`src/rtl/clock_divider_multi.sv`:
```
// Multi-channel programmable clock/strobe divider with shadowed, glitch-free reconfiguration.
// Each channel switches to newly written settings only at a period boundary or while it is idle.

module clock_divider_multi_ch #(
   parameter int WIDTH   = 16,
   parameter int DEF_DIV = 0
) (
   input  logic             clk_i,
   input  logic             rst_i,
   input  logic             en_i,
   input  logic             wr_i,
   input  logic [WIDTH-1:0] div_i,
   input  logic             mode_i,
   output logic             clk_o,
   output logic             tick_o,
   output logic             pend_o
);

   logic [WIDTH-1:0] cnt_q, cnt_d;
   logic [WIDTH-1:0] div_q, div_d;
   logic [WIDTH-1:0] sdiv_q, sdiv_d;
   logic             mode_q, mode_d;
   logic             smode_q, smode_d;
   logic             pend_q, pend_d;
   logic             clk_q, clk_d;
   logic             tick_q, tick_d;
   logic             tc, xfer;

   always_comb begin
      cnt_d   = cnt_q;
      div_d   = div_q;
      mode_d  = mode_q;
      sdiv_d  = sdiv_q;
      smode_d = smode_q;
      pend_d  = pend_q;
      clk_d   = clk_q;
      tick_d  = 1'b0;
      tc      = en_i && (cnt_q == div_q);
      xfer    = pend_q && (tc || !en_i);

      if (en_i) begin
         if (tc) begin
            cnt_d  = '0;
            tick_d = 1'b1;
            clk_d  = mode_q ? 1'b1 : ~clk_q;
         end else begin
            cnt_d = cnt_q + WIDTH'(1);
            clk_d = mode_q ? 1'b0 : clk_q;
         end
      end else begin
         clk_d = mode_q ? 1'b0 : clk_q;
      end

      // The TC action above already used the old mode; new settings govern from next cycle.
      if (xfer) begin
         cnt_d  = '0;
         div_d  = sdiv_q;
         mode_d = smode_q;
         pend_d = 1'b0;
         if (!en_i && smode_q) clk_d = 1'b0;
      end

      // A write coinciding with a transfer lands in the shadow and stays pending.
      if (wr_i) begin
         sdiv_d  = div_i;
         smode_d = mode_i;
         pend_d  = 1'b1;
      end
   end

   always_ff @(posedge clk_i) begin
      if (rst_i) begin
         cnt_q   <= '0;
         div_q   <= WIDTH'(DEF_DIV);
         mode_q  <= 1'b0;
         sdiv_q  <= '0;
         smode_q <= 1'b0;
         pend_q  <= 1'b0;
         clk_q   <= 1'b0;
         tick_q  <= 1'b0;
      end else begin
         cnt_q   <= cnt_d;
         div_q   <= div_d;
         mode_q  <= mode_d;
         sdiv_q  <= sdiv_d;
         smode_q <= smode_d;
         pend_q  <= pend_d;
         clk_q   <= clk_d;
         tick_q  <= tick_d;
      end
   end

   assign clk_o  = clk_q;
   assign tick_o = tick_q;
   assign pend_o = pend_q;

endmodule

module clock_divider_multi #(
   parameter  int CHANNELS = 4,
   parameter  int WIDTH    = 16,
   parameter  int DEF_DIV  = 0,
   localparam int CH_W     = (CHANNELS > 1) ? $clog2(CHANNELS) : 1
) (
   input  logic                clk_i,
   input  logic                rst_i,
   input  logic [CHANNELS-1:0] en_i,
   input  logic                cfg_we_i,
   input  logic [CH_W-1:0]     cfg_ch_i,
   input  logic [WIDTH-1:0]    cfg_div_i,
   input  logic                cfg_mode_i,
   output logic [CHANNELS-1:0] clk_out_o,
   output logic [CHANNELS-1:0] tick_o,
   output logic [CHANNELS-1:0] cfg_pending_o
);

   // Addresses at or beyond CHANNELS match no instance and are dropped.
   for (genvar g = 0; g < CHANNELS; g++) begin : g_ch
      logic wr;
      assign wr = cfg_we_i && (cfg_ch_i == CH_W'(g));

      clock_divider_multi_ch #(
         .WIDTH  (WIDTH),
         .DEF_DIV(DEF_DIV)
      ) u_ch (
         .clk_i (clk_i),
         .rst_i (rst_i),
         .en_i  (en_i[g]),
         .wr_i  (wr),
         .div_i (cfg_div_i),
         .mode_i(cfg_mode_i),
         .clk_o (clk_out_o[g]),
         .tick_o(tick_o[g]),
         .pend_o(cfg_pending_o[g])
      );
   end

endmodule

```
`config.mk`:
```
export PLATFORM = ihp-sg13g2
export DESIGN_NAME = clock_divider_multi
export DESIGN_NICKNAME = d
export VERILOG_FILES = /design/src/rtl/clock_divider_multi.sv
export SDC_FILE = /design/constraint.sdc
export NUM_CORES = 1
export LEC_CHECK = 0
export BUFFER_PORTS_ARGS = -buffer_cell sg13g2_buf_2
export CAP_MARGIN = 20
export CELL_PAD_IN_SITES_DETAIL_PLACEMENT = 1
export CELL_PAD_IN_SITES_GLOBAL_PLACEMENT = 2
export CORE_MARGIN = 20
export CORE_UTILIZATION = 25
export CTS_BUF_LIST = sg13g2_buf_8
export CTS_CLUSTER_SIZE = 7
export DETAILED_ROUTE_END_ITERATION = 10
export GPL_TIMING_DRIVEN = 0
export HOLD_SLACK_MARGIN = 0.15
export PLACE_DENSITY = 0.63
export SLEW_MARGIN = 20
export SYNTH_ARGS = -nofsm -noshare
export SYNTH_HDL_FRONTEND = slang
export SYNTH_SLANG_ARGS = --single-unit
```
`constraint.sdc`:
```
create_clock -name clk_i -period 1.2 [get_ports clk_i]
set_input_delay 0.06 -clock clk_i [delete_from_list [all_inputs] [get_ports clk_i]]
set_output_delay 0.06 -clock clk_i [all_outputs]
set_load 0.03 [all_outputs]
```
==> out/results.ini, run 1 <==
[cells_and_area]
fin_util_pct = 32.8
syn_to_final_growth_pct = 29.4
layout-drive-gt1-share_pct = 20.2
final_cells = 1573
nNetsFinal = 1599
antenna_cells = 0

[clock_tree]
cts-buffers-inserted = 40
cts.clk_slew.worst_paths_ns = 0.03
cts_max_path_buffers = 3
h-tree-depth = 3
clock_latency_ns = 0.28
cts_tree = built
clock_sinks = 212
root_buffer = buf_8

[placement]
hpwlAfterDp_um = 32600
placedCellCount = 1407
port_buffers = 31
gp_congestion = 0.467

[worst_hold_path]
worstHoldPathType = in -> reg
hp-start = cfg_ch_i[1]

[pwr]
vdd_drop_max_v = 0.00857
total_power_uw = 15400
cellPowerDensity_nw_per_um2 = 609
leakagePower_uw = 3.25

[synthesis]
avgSynthCellArea_um2 = 17.5
syn_inst = 1117
synth_top_flop_cell = dfrbpq_1
yosysTopAreaCellShare_pct = 53.1
ys_seq_area_share_pct = 53.1
synth.area.top_cells = dfrbpq_1 53%, nand2_1 7.5%, xnor2_1 5.6%
synth.cells.most_frequent = 212 x dfrbpq_1, 203 x nand2_1, 121 x a21oi_1, 76 x xnor2_1, 69 x nor2_1
yosysUniqueCellTypes = 34
synth.yosys.warnings = 1
synth_most_common_cell = dfrbpq_1
yosys.area.top_type = dfrbpq_1
netlist_area_um2 = 19600
ys_seq_elements = 212

[critical_path]
rr_startpoint = g_ch[3].u_ch.cnt_q[4]$_SDFFE_PP0P_
worstPathMaxFanout = 5
r2r_slack_ns = -0.21
startpoint_type = flip-flop
path_cells = buf_8 -> xnor2_1 -> nand4_1 -> nor4_2 -> o21ai_1 -> buf_8 -> buf_16 -> buf_1 -> mux2_1 -> and2_1
slowest_stage = nor4_2
cp.required_ns = 1.37
critical_path_class = reg -> reg
cp_slowest_stage_delay_ns = 0.20
cp.arrival_ns = 1.58
crit_top_cell = buf_8
worstSetupStartpoint = g_ch[3].u_ch.cnt_q[4]$_SDFFE_PP0P_
cp-end-kind = flip-flop

[floorplanning]
rows = 73
dieArea_um2 = 102000
die_y_um = 320
pin_count = 38
initial_utilization_pct = 25.4
tap_cells = 0
core_area_um2 = 77100
die_w_um = 320

[drt]
drt_first_pass_iters = 4
wl_um = 44100
num_vias = 8338
drtIter0Drc = 270
wl_per_cell_um = 28.0
detail-route-antenna-nets = 0
vias_per_cell = 5.30
post-route-drc-count = 0

[grt]
grt_max_degree = 9
grt_first_pass_wirelength_um = 66800
gr-total-overflow = 0
grt_usage_pct = 5.70
first_global_vias = 9180
grt_antenna_before_repair = 0

[sta]
hold_viol = 0
setup_ws_ns = -0.210
setup_viol = 139
period_needed_ns = 1.41
drv_fanout = 0
slew_headroom_pct = 85.7
max_slew.worst_pin.slew_ns = 0.358
final_max_slew_viol_count = 0
finalSetupTns_ns = -17.27
maxClockFrequency_mhz = 709
fin_crit_sh_pct = 117
clock_skew_ns = 0.0113
rsz0062_at_grt = yes

[flow_run]
cap_violations = 0

[outcome]
violations = negative setup slack
run_status = finished, violations left

==> stage by stage <==
stage               worst slack, ns  cell area, um2  hold slack, ns
detailed placement           -0.781           21800           0.286
finish                       -0.210           25300           0.176
floorplan                   -0.0538           21100           0.166
global placement             -0.466           21400           0.282
CTS                          -0.254           24900           0.154
global route                 -0.321           25300           0.152
==> layout make-up <==
cell class	count	area (um2)
Buffer	93	1270
Clock buffer	41	967
Clock inverter	1	10.9
Fill cell	5478	51800
Inverter	8	43.5
Multi-Input combinational cell	790	8410
Sequential cell	212	10500
Tie cell	212	1540
Timing Repair Buffer	216	2610
==> kinds of logic (layout without fill, tap and decap cells) <==
| kind of cell | count (synthesis) | in the layout | share of synthesized area [%] |
|---|---|---|---|
| other cells | 1 | 212 | 0.0371 |
| flops | 212 | 212 | 53.1 |
| mux | 35 | 35 | 3.25 |
| simple gates | 494 | 494 | 21.6 |
| xor+xnor | 124 | 124 | 9.20 |
| compound gates | 137 | 137 | 6.45 |
| buf+inv | 114 | 359 | 6.37 |
==> power by group <==
group          internal [uW]  switching (uW)
combinational            535             607
clock                   2530            1940
sequential              9730            53.5
==> layout by cell type (no fill, tap or decap), types with 38 or more instances in the layout <==
cell type / n
a21oi_1: 96
and2_1: 45
buf_1: 169
buf_2: 56
buf_8: 74
dfrbpq_1: 174
dfrbpq_2: 38
nand2_1: 170
nand2b_1: 41
nand3_1: 45
nor2_2: 44
tiehi: 212
xnor2_1: 76
xor2_1: 48
==> path summary, 6_finish.rpt <==
path | endpoint | depth (start not counted)
worst max-delay path | g_ch[3].u_ch.div_q[5]$_SDFFE_PP0P_ | 10
worst min-delay path | g_ch[3].u_ch.sdiv_q[15]$_SDFFE_PP0P_ | 5
worst max register to register | g_ch[3].u_ch.div_q[5]$_SDFFE_PP0P_ | 10
worst min register to register | g_ch[2].u_ch.div_q[4]$_SDFFE_PP0P_ | 2
==> critical path, delay by kind of cell, from the launching register on <==
family | cells | cell delay [ns]
mux | 1 | 0.13
compound gates | 1 | 0.12
buf+inv | 4 | 0.32
xor+xnor | 1 | 0.09
flops | 1 | 0.19
simple gates | 3 | 0.43
==> layer usage <==
layer | up-vias | GRT usage, % | wire length [um]
Metal2 | 3721 | 14.0 | 23800
Metal4 | 0 | 0 | 601
Metal3 | 64 | 9.28 | 19700
Metal5 | - | 0 | 0
Metal1 | 4553 | - | -
==> timing repair <==
action	4_1_cts	5_1_grt
pin swaps	107	78
endpoints found under the setup margin	177	171
gates resized for setup	195	61
setup buffers	125	35
hold endpoints to repair	82	0
hold buffers	22	0
==> sequential cells by signal, summed over array words and instances (netlist names) <==
signal / cells
g_ch.u_ch.cnt_q: 64
g_ch.u_ch.div_q: 64
g_ch.u_ch.sdiv_q: 64
g_ch.u_ch.clk_o: 4
g_ch.u_ch.mode_q: 4
g_ch.u_ch.pend_o: 4
g_ch.u_ch.smode_q: 4
g_ch.u_ch.tick_o: 4
Note: power is estimated with default switching activity, not from simulation.
==> run 2: changes to the inputs <==
--- a/config.mk
+++ b/config.mk
@@ -5,6 +5,7 @@
 export SDC_FILE = /design/constraint.sdc
 export NUM_CORES = 1
 export LEC_CHECK = 0
+export ABC_AREA = 1
 export BUFFER_PORTS_ARGS = -buffer_cell sg13g2_buf_2
 export CAP_MARGIN = 20
 export CELL_PAD_IN_SITES_DETAIL_PLACEMENT = 1
@@ -16,7 +17,7 @@
 export DETAILED_ROUTE_END_ITERATION = 10
 export GPL_TIMING_DRIVEN = 0
 export HOLD_SLACK_MARGIN = 0.15
-export PLACE_DENSITY = 0.63
+export PLACE_DENSITY = 0.65
 export SLEW_MARGIN = 20
 export SYNTH_ARGS = -nofsm -noshare
 export SYNTH_HDL_FRONTEND = slang
==> run 2 against run 1 <==
Net effect: the flow still finishes with violations (negative setup slack); first-iteration DRC count is 67% higher; global-route usage is 0.85 points higher; via count is 21% higher; worst hold slack worse by 0.031 ns; power is 5.9% higher; sequential power hardly changed; area after synthesis is 0.29% lower; clock skew is 0.00055 ns higher; core utilization is 2.4 points higher; largest cell class unchanged.
==> out/results.ini, run 2 <==
[synthesis]
synth.cells.most_frequent = 212 x dfrbpq_1, 193 x inv_1, 173 x a21oi_1, 164 x o21ai_1, 116 x nand2_1
yosys.area.top_type = dfrbpq_1
ys_seq_area_share_pct = 53.3
synth_most_common_cell = dfrbpq_1
yosysUniqueCellTypes = 31
avgSynthCellArea_um2 = 15.1
synth.area.top_cells = dfrbpq_1 53%, a21oi_1 8.0%, o21ai_1 7.6%
netlist_area_um2 = 19500
synth_top_flop_cell = dfrbpq_1
yosysTopAreaCellShare_pct = 53.3
syn_inst = 1289
synth.yosys.warnings = 1
ys_seq_elements = 212

[grt]
gr-total-overflow = 0
grt_max_degree = 9
first_global_vias = 10900
grt_usage_pct = 6.55
grt_first_pass_wirelength_um = 77700
grt_antenna_before_repair = 1

[cells_and_area]
regArea_um2 = 10500
reg_top3 = g_ch.u_ch.cnt_q x64, g_ch.u_ch.div_q x64, g_ch.u_ch.sdiv_q x64
multi_input_area_um2 = 8120
layout-drive-gt1-share_pct = 21.8
layout_common_cells = 222 x buf_1, 212 x tiehi, 168 x inv_1, 168 x dfrbpq_1, 164 x o21ai_1
syn_to_final_growth_pct = 39.0
nNetsFinal = 1871
filler_cell_count = 5530
antenna_cells = 0
fin_util_pct = 35.2
layout_commonest_cell = buf_1

[critical_path]
startpoint_type = flip-flop
critical_path_class = reg -> reg
cp.required_ns = 1.36
r2r_slack_ns = -0.46
cp.arrival_ns = 1.81
worstPathMaxFanout = 7
cp-end-kind = flip-flop

[flow_run]
cap_violations = 0

[pwr]
cellPowerDensity_nw_per_um2 = 602
clock_power_share_pct = 27.9
switching_share_pct = 18.8
power.switching_uw = 3060
vdd_drop_max_v = 0.00852
comb_power_share_pct = 10.6
p_int_uw = 13200
sequentialPowerShare_pct = 61.5
leakagePower_uw = 3.11

[sta]
drv_fanout = 0
clock_skew_ns = 0.0119
max_slew.worst_pin.slew_ns = 0.442
hold_ws_ns = 0.146
rsz0062_at_grt = yes
slew_headroom_pct = 82.4
hold_viol = 0
maxClockFrequency_mhz = 604
setup_viol = 141
setup_ws_ns = -0.456
period_needed_ns = 1.66
final_max_slew_viol_count = 0
fin_crit_sh_pct = 138

[floorplanning]
core_area_um2 = 77000
die_w_um = 319
die_y_um = 319
initial_utilization_pct = 25.3
dieArea_um2 = 102000
tap_cells = 0
rows = 73
pin_count = 38

[placement]
port_buffers = 33
dp_slack_ns = -0.875
hpwlAfterDp_um = 36700
gp_congestion = 0.460

[clock_tree]
cts.clk_slew.worst_paths_ns = 0.03
clock_sinks = 212
root_buffer = buf_8
h-tree-depth = 3
cts-buffers-inserted = 40
cts_max_path_buffers = 3
cts_tree = built
clock_latency_ns = 0.29

[drt]
vias_per_cell = 5.45
post-route-drc-count = 0
wl_per_cell_um = 27.7
drtIter0Drc = 450
drt_first_pass_iters = 5
num_vias = 10100
wl_um = 51300
detail-route-antenna-nets = 0

[outcome]
run_status = finished, violations left
violations = negative setup slack

[worst_hold_path]
worstHoldPathType = in -> reg

## run 2: layout make-up
class / instances / area share, %
Timing Repair Buffer: 313 / 14.5
Buffer: 69 / 3.27
Sequential cell: 212 / 38.6
Clock inverter: 7 / 0.161
Clock buffer: 41 / 3.57
Tie cell: 212 / 5.68
Multi-Input combinational cell: 804 / 30.0
Inverter: 193 / 4.30
## run 2: power by group through the flow
| stage | logic, uW | clock network (uW) | registers (uW) |
|---|---|---|---|
| after detailed placement | 1180 | 0 | 10100 |
| after CTS | 1580 | 4640 | 10000 |
| after floorplan | 776 | 0 | 10100 |
| after global placement | 1120 | 0 | 10100 |
| final | 1730 | 4560 | 10000 |
| after global routing | 1910 | 4930 | 10000 |
## run 2: metrics by stage
stage / cells / power (uW) / TNS, ns / instance area (um2)
2_1_floorplan: 1500 / 10800 / -5.07 / 21400
3_3_place_gp: 1533 / 11200 / -66.79 / 21700
3_5_place_dp: 1585 / 11300 / -97.23 / 22000
4_1_cts: 1831 / 16200 / -39.20 / 26200
5_1_grt: 1851 / 16900 / -52.04 / 27100
6_report: 1851 / 16300 / -37.92 / 27100
## run 2: cell families (layout without fill, tap and decap cells)
family	count (synthesis)	in the layout	synth area share, %
AOI/OAI and AO/OA	361	361	17.1
xor gates and xnor gates	40	40	2.98
buffers and inverters	272	623	8.78
DFF	212	212	53.3
other	1	212	0.0372
and+or+nand+nor	403	403	17.8
## run 2: metal layers
metal	wire, um	GRT usage, %	up-vias
Metal5	0	0	-
Metal4	697	0.0543	0
Metal3	21400	10.1	119
Metal2	29200	16.7	4591
Metal1	-	-	5384
## run 2: worst max-delay path, stage by stage (launching register included)
cell      delay (ns)
dfrbpq_2        0.21
nand2b_1        0.09
nand4_1         0.14
nor3_2          0.12
nand3_1         0.14
nor2b_2         0.11
nor2_2          0.07
buf_8           0.08
nor2b_1         0.05
buf_2           0.10
inv_4           0.04
buf_8           0.07
buf_16          0.07
o21ai_1         0.17
a21oi_1         0.06
## run 2: repair_timing
action | 4_1_cts | 5_1_grt
endpoints found under the setup margin | 186 | 168
hold buffers | 22 | 3
endpoints found under the hold margin | 84 | 7
pin swaps | 75 | 95
gates resized for setup | 216 | 156
cloned | 0 | 0
setup buffers | 211 | 63
## run 2: worst paths after layout
kind,start,to,cells past startpoint
worst max-delay path,g_ch[1].u_ch.cnt_q[0]$_SDFFE_PP0P_,g_ch[1].u_ch.div_q[15]$_SDFFE_PP0P_,14
worst min-delay path,rst_i,g_ch[1].u_ch.cnt_q[6]$_SDFFE_PP0P_,3
worst max register to register,g_ch[1].u_ch.cnt_q[0]$_SDFFE_PP0P_,g_ch[1].u_ch.div_q[15]$_SDFFE_PP0P_,14
worst min register to register,g_ch[0].u_ch.sdiv_q[10]$_SDFFE_PP0P_,g_ch[0].u_ch.sdiv_q[10]$_SDFFE_PP0P_,2
==> run 3: changes to the inputs <==
--- a/config.mk
+++ b/config.mk
@@ -5,19 +5,18 @@
 export SDC_FILE = /design/constraint.sdc
 export NUM_CORES = 1
 export LEC_CHECK = 0
-export ABC_AREA = 1
 export BUFFER_PORTS_ARGS = -buffer_cell sg13g2_buf_2
 export CAP_MARGIN = 20
 export CELL_PAD_IN_SITES_DETAIL_PLACEMENT = 1
 export CELL_PAD_IN_SITES_GLOBAL_PLACEMENT = 2
-export CORE_MARGIN = 20
+export CORE_MARGIN = 25
 export CORE_UTILIZATION = 25
 export CTS_BUF_LIST = sg13g2_buf_8
 export CTS_CLUSTER_SIZE = 7
 export DETAILED_ROUTE_END_ITERATION = 10
 export GPL_TIMING_DRIVEN = 0
 export HOLD_SLACK_MARGIN = 0.15
-export PLACE_DENSITY = 0.65
+export PLACE_DENSITY = 0.63
 export SLEW_MARGIN = 20
 export SYNTH_ARGS = -nofsm -noshare
 export SYNTH_HDL_FRONTEND = slang
==> run 3 against run 2 <==
Net effect: the flow still finishes with violations (negative setup slack); power shrank 5.3%; cell count is 14% lower; die area rose by 6.6%; sequential power is essentially flat; flip-flop and latch count stayed put; highest routed layer unchanged; first-iteration DRC count shrank 23%; largest cell class unchanged; via count shrank 17%; clock skew fell by 0.00089 ns; register-to-register slack better by 0.21 ns.
==> out/results.ini, run 3 (synthesis gave the netlist of run 1 again) <==
[outcome]
run_status = finished, violations left
violations = negative setup slack

[critical_path]
cp_slowest_stage_delay_ns = 0.19
critical_path_class = reg -> reg
slowest_stage = nor4_2
worstPathMaxFanout = 8
crit_buf_inv = 4
cp.required_ns = 1.35
cp-end-kind = flip-flop
cp.arrival_ns = 1.60
startpoint_type = flip-flop
path_cells = buf_8 -> xor2_1 -> nor4_2 -> nand4_1 -> o21ai_1 -> buf_4 -> buf_8 -> buf_16 -> nand2b_1 -> a21oi_2
crit_top_cell = buf_8
path_delay_family = buffers and inverters

[placement]
hpwlAfterDp_um = 33100
dp_slack_ns = -0.735
port_buffers = 31
gp_congestion = 0.468
place_area_um2 = 21800

[drt]
detail-route-antenna-nets = 0
drt_first_pass_iters = 4
vias_per_cell = 5.26
post-route-drc-count = 0
drtIter0Drc = 347
wl_per_cell_um = 28.5
num_vias = 8369
wl_um = 45400

[cells_and_area]
syn_to_final_growth_pct = 30.3
regArea_um2 = 10500
layout_common_cells = 212 x tiehi, 185 x buf_1, 170 x nand2_1
filler_cell_count = 5421
reg_top3 = g_ch.u_ch.cnt_q x64, g_ch.u_ch.div_q x64, g_ch.u_ch.sdiv_q x64
fin_area_um2 = 25500
layout_commonest_cell = tiehi
multi_input_area_um2 = 8400
fin_util_pct = 33.1
nNetsFinal = 1618
layout-drive-gt1-share_pct = 20.6
antenna_cells = 0

[floorplanning]
rows = 73
core_area_um2 = 77000
dieArea_um2 = 109000
initial_utilization_pct = 25.4
pin_count = 38
die_w_um = 330
die_y_um = 330
tap_cells = 0

[sta]
clock_skew_ns = 0.0110
fin_crit_sh_pct = 121
setup_viol = 143
rsz0062_at_grt = yes
setup_ws_ns = -0.250
drv_fanout = 0
finalSetupTns_ns = -24.46
final_max_slew_viol_count = 0
maxClockFrequency_mhz = 690
period_needed_ns = 1.45
hold_viol = 0
max_slew.worst_pin.slew_ns = 0.344
slew_headroom_pct = 86.3

[clock_tree]
h-tree-depth = 3
root_buffer = buf_8
clock_latency_ns = 0.28
cts_max_path_buffers = 3
cts-buffers-inserted = 40
cts.clk_slew.worst_paths_ns = 0.03
clock_sinks = 212
cts_tree = built

[grt]
grt_antenna_before_repair = 0
gr-total-overflow = 0
grt_max_degree = 9
grt_first_pass_wirelength_um = 68900
grt_usage_pct = 5.55
first_global_vias = 9199

[pwr]
vdd_drop_max_v = 0.0394
leakagePower_uw = 3.23
cellPowerDensity_nw_per_um2 = 606
total_power_uw = 15400

[worst_hold_path]
worstHoldPathType = in -> reg

[flow_run]
cap_violations = 0

## run 3: cell count changes in the layout (fill, tap and decap cells not counted), moves of 37 or more
cell / change
a21oi_1: -46
buf_1: -37
inv_1: -160
nand2_1: +86
o21ai_1: -157
xnor2_1: +55
## run 3: final timing paths
| kind | startpoint | endpoint | slack, ns | cells past startpoint |
|---|---|---|---|---|
| min | cfg_ch_i[1] | g_ch[2].u_ch.sdiv_q[2]$_SDFFE_PP0P_ | 0.19 | 5 |
| max reg2reg | g_ch[2].u_ch.cnt_q[11]$_SDFFE_PP0P_ | g_ch[2].u_ch.div_q[4]$_SDFFE_PP0P_ | -0.25 | 10 |
| min reg2reg | g_ch[2].u_ch.sdiv_q[1]$_SDFFE_PP0P_ | g_ch[2].u_ch.div_q[1]$_SDFFE_PP0P_ | 0.29 | 2 |
| max | g_ch[2].u_ch.cnt_q[11]$_SDFFE_PP0P_ | g_ch[2].u_ch.div_q[4]$_SDFFE_PP0P_ | -0.25 | 10 |
## run 3: power breakdown
group / switching [uW] / internal, uW
Sequential: 55.5 / 9740
Clock: 1960 / 2530
Combinational: 618 / 549
## run 3: layout make-up
cell class | count | area share, %
Buffer | 88 | 4.67
Clock buffer | 41 | 3.80
Clock inverter | 1 | 0.0427
Inverter | 8 | 0.171
Multi-Input combinational cell | 790 | 33.0
Sequential cell | 212 | 41.1
Tie cell | 212 | 6.04
Timing Repair Buffer | 240 | 11.2
## run 3: tightest hold or removal path, cell delays in order
cell     delay, ns
buf_2         0.07
nand2_1       0.05
nor2_1        0.12
nand2_1       0.07
a21oi_1       0.06
## run 3: stage by stage
step / cells / hold WS, ns
after floorplan: 1328 / 0.166
after global placement: 1359 / 0.280
after detailed placement: 1407 / 0.285
after CTS: 1578 / 0.152
after global routing: 1592 / 0.179
final: 1592 / 0.186
## run 3: routing by layer
layer	vias to the layer above	part of all wire [%]	GRT usage [%]	wire length, um
Metal4	0	0.67	0	304
Metal3	48	43	8.81	19700
Metal1	4593	-	-	-
Metal2	3728	56	13.9	25400
Metal5	-	0	0	0
## run 3: repair_timing
action	4_1_cts	5_1_grt
pin swaps	121	78
setup endpoints to repair	178	149
hold endpoints to repair	80	0
gates resized for setup	205	69
hold buffers	23	0
gates cloned	0	0
setup buffers	127	49
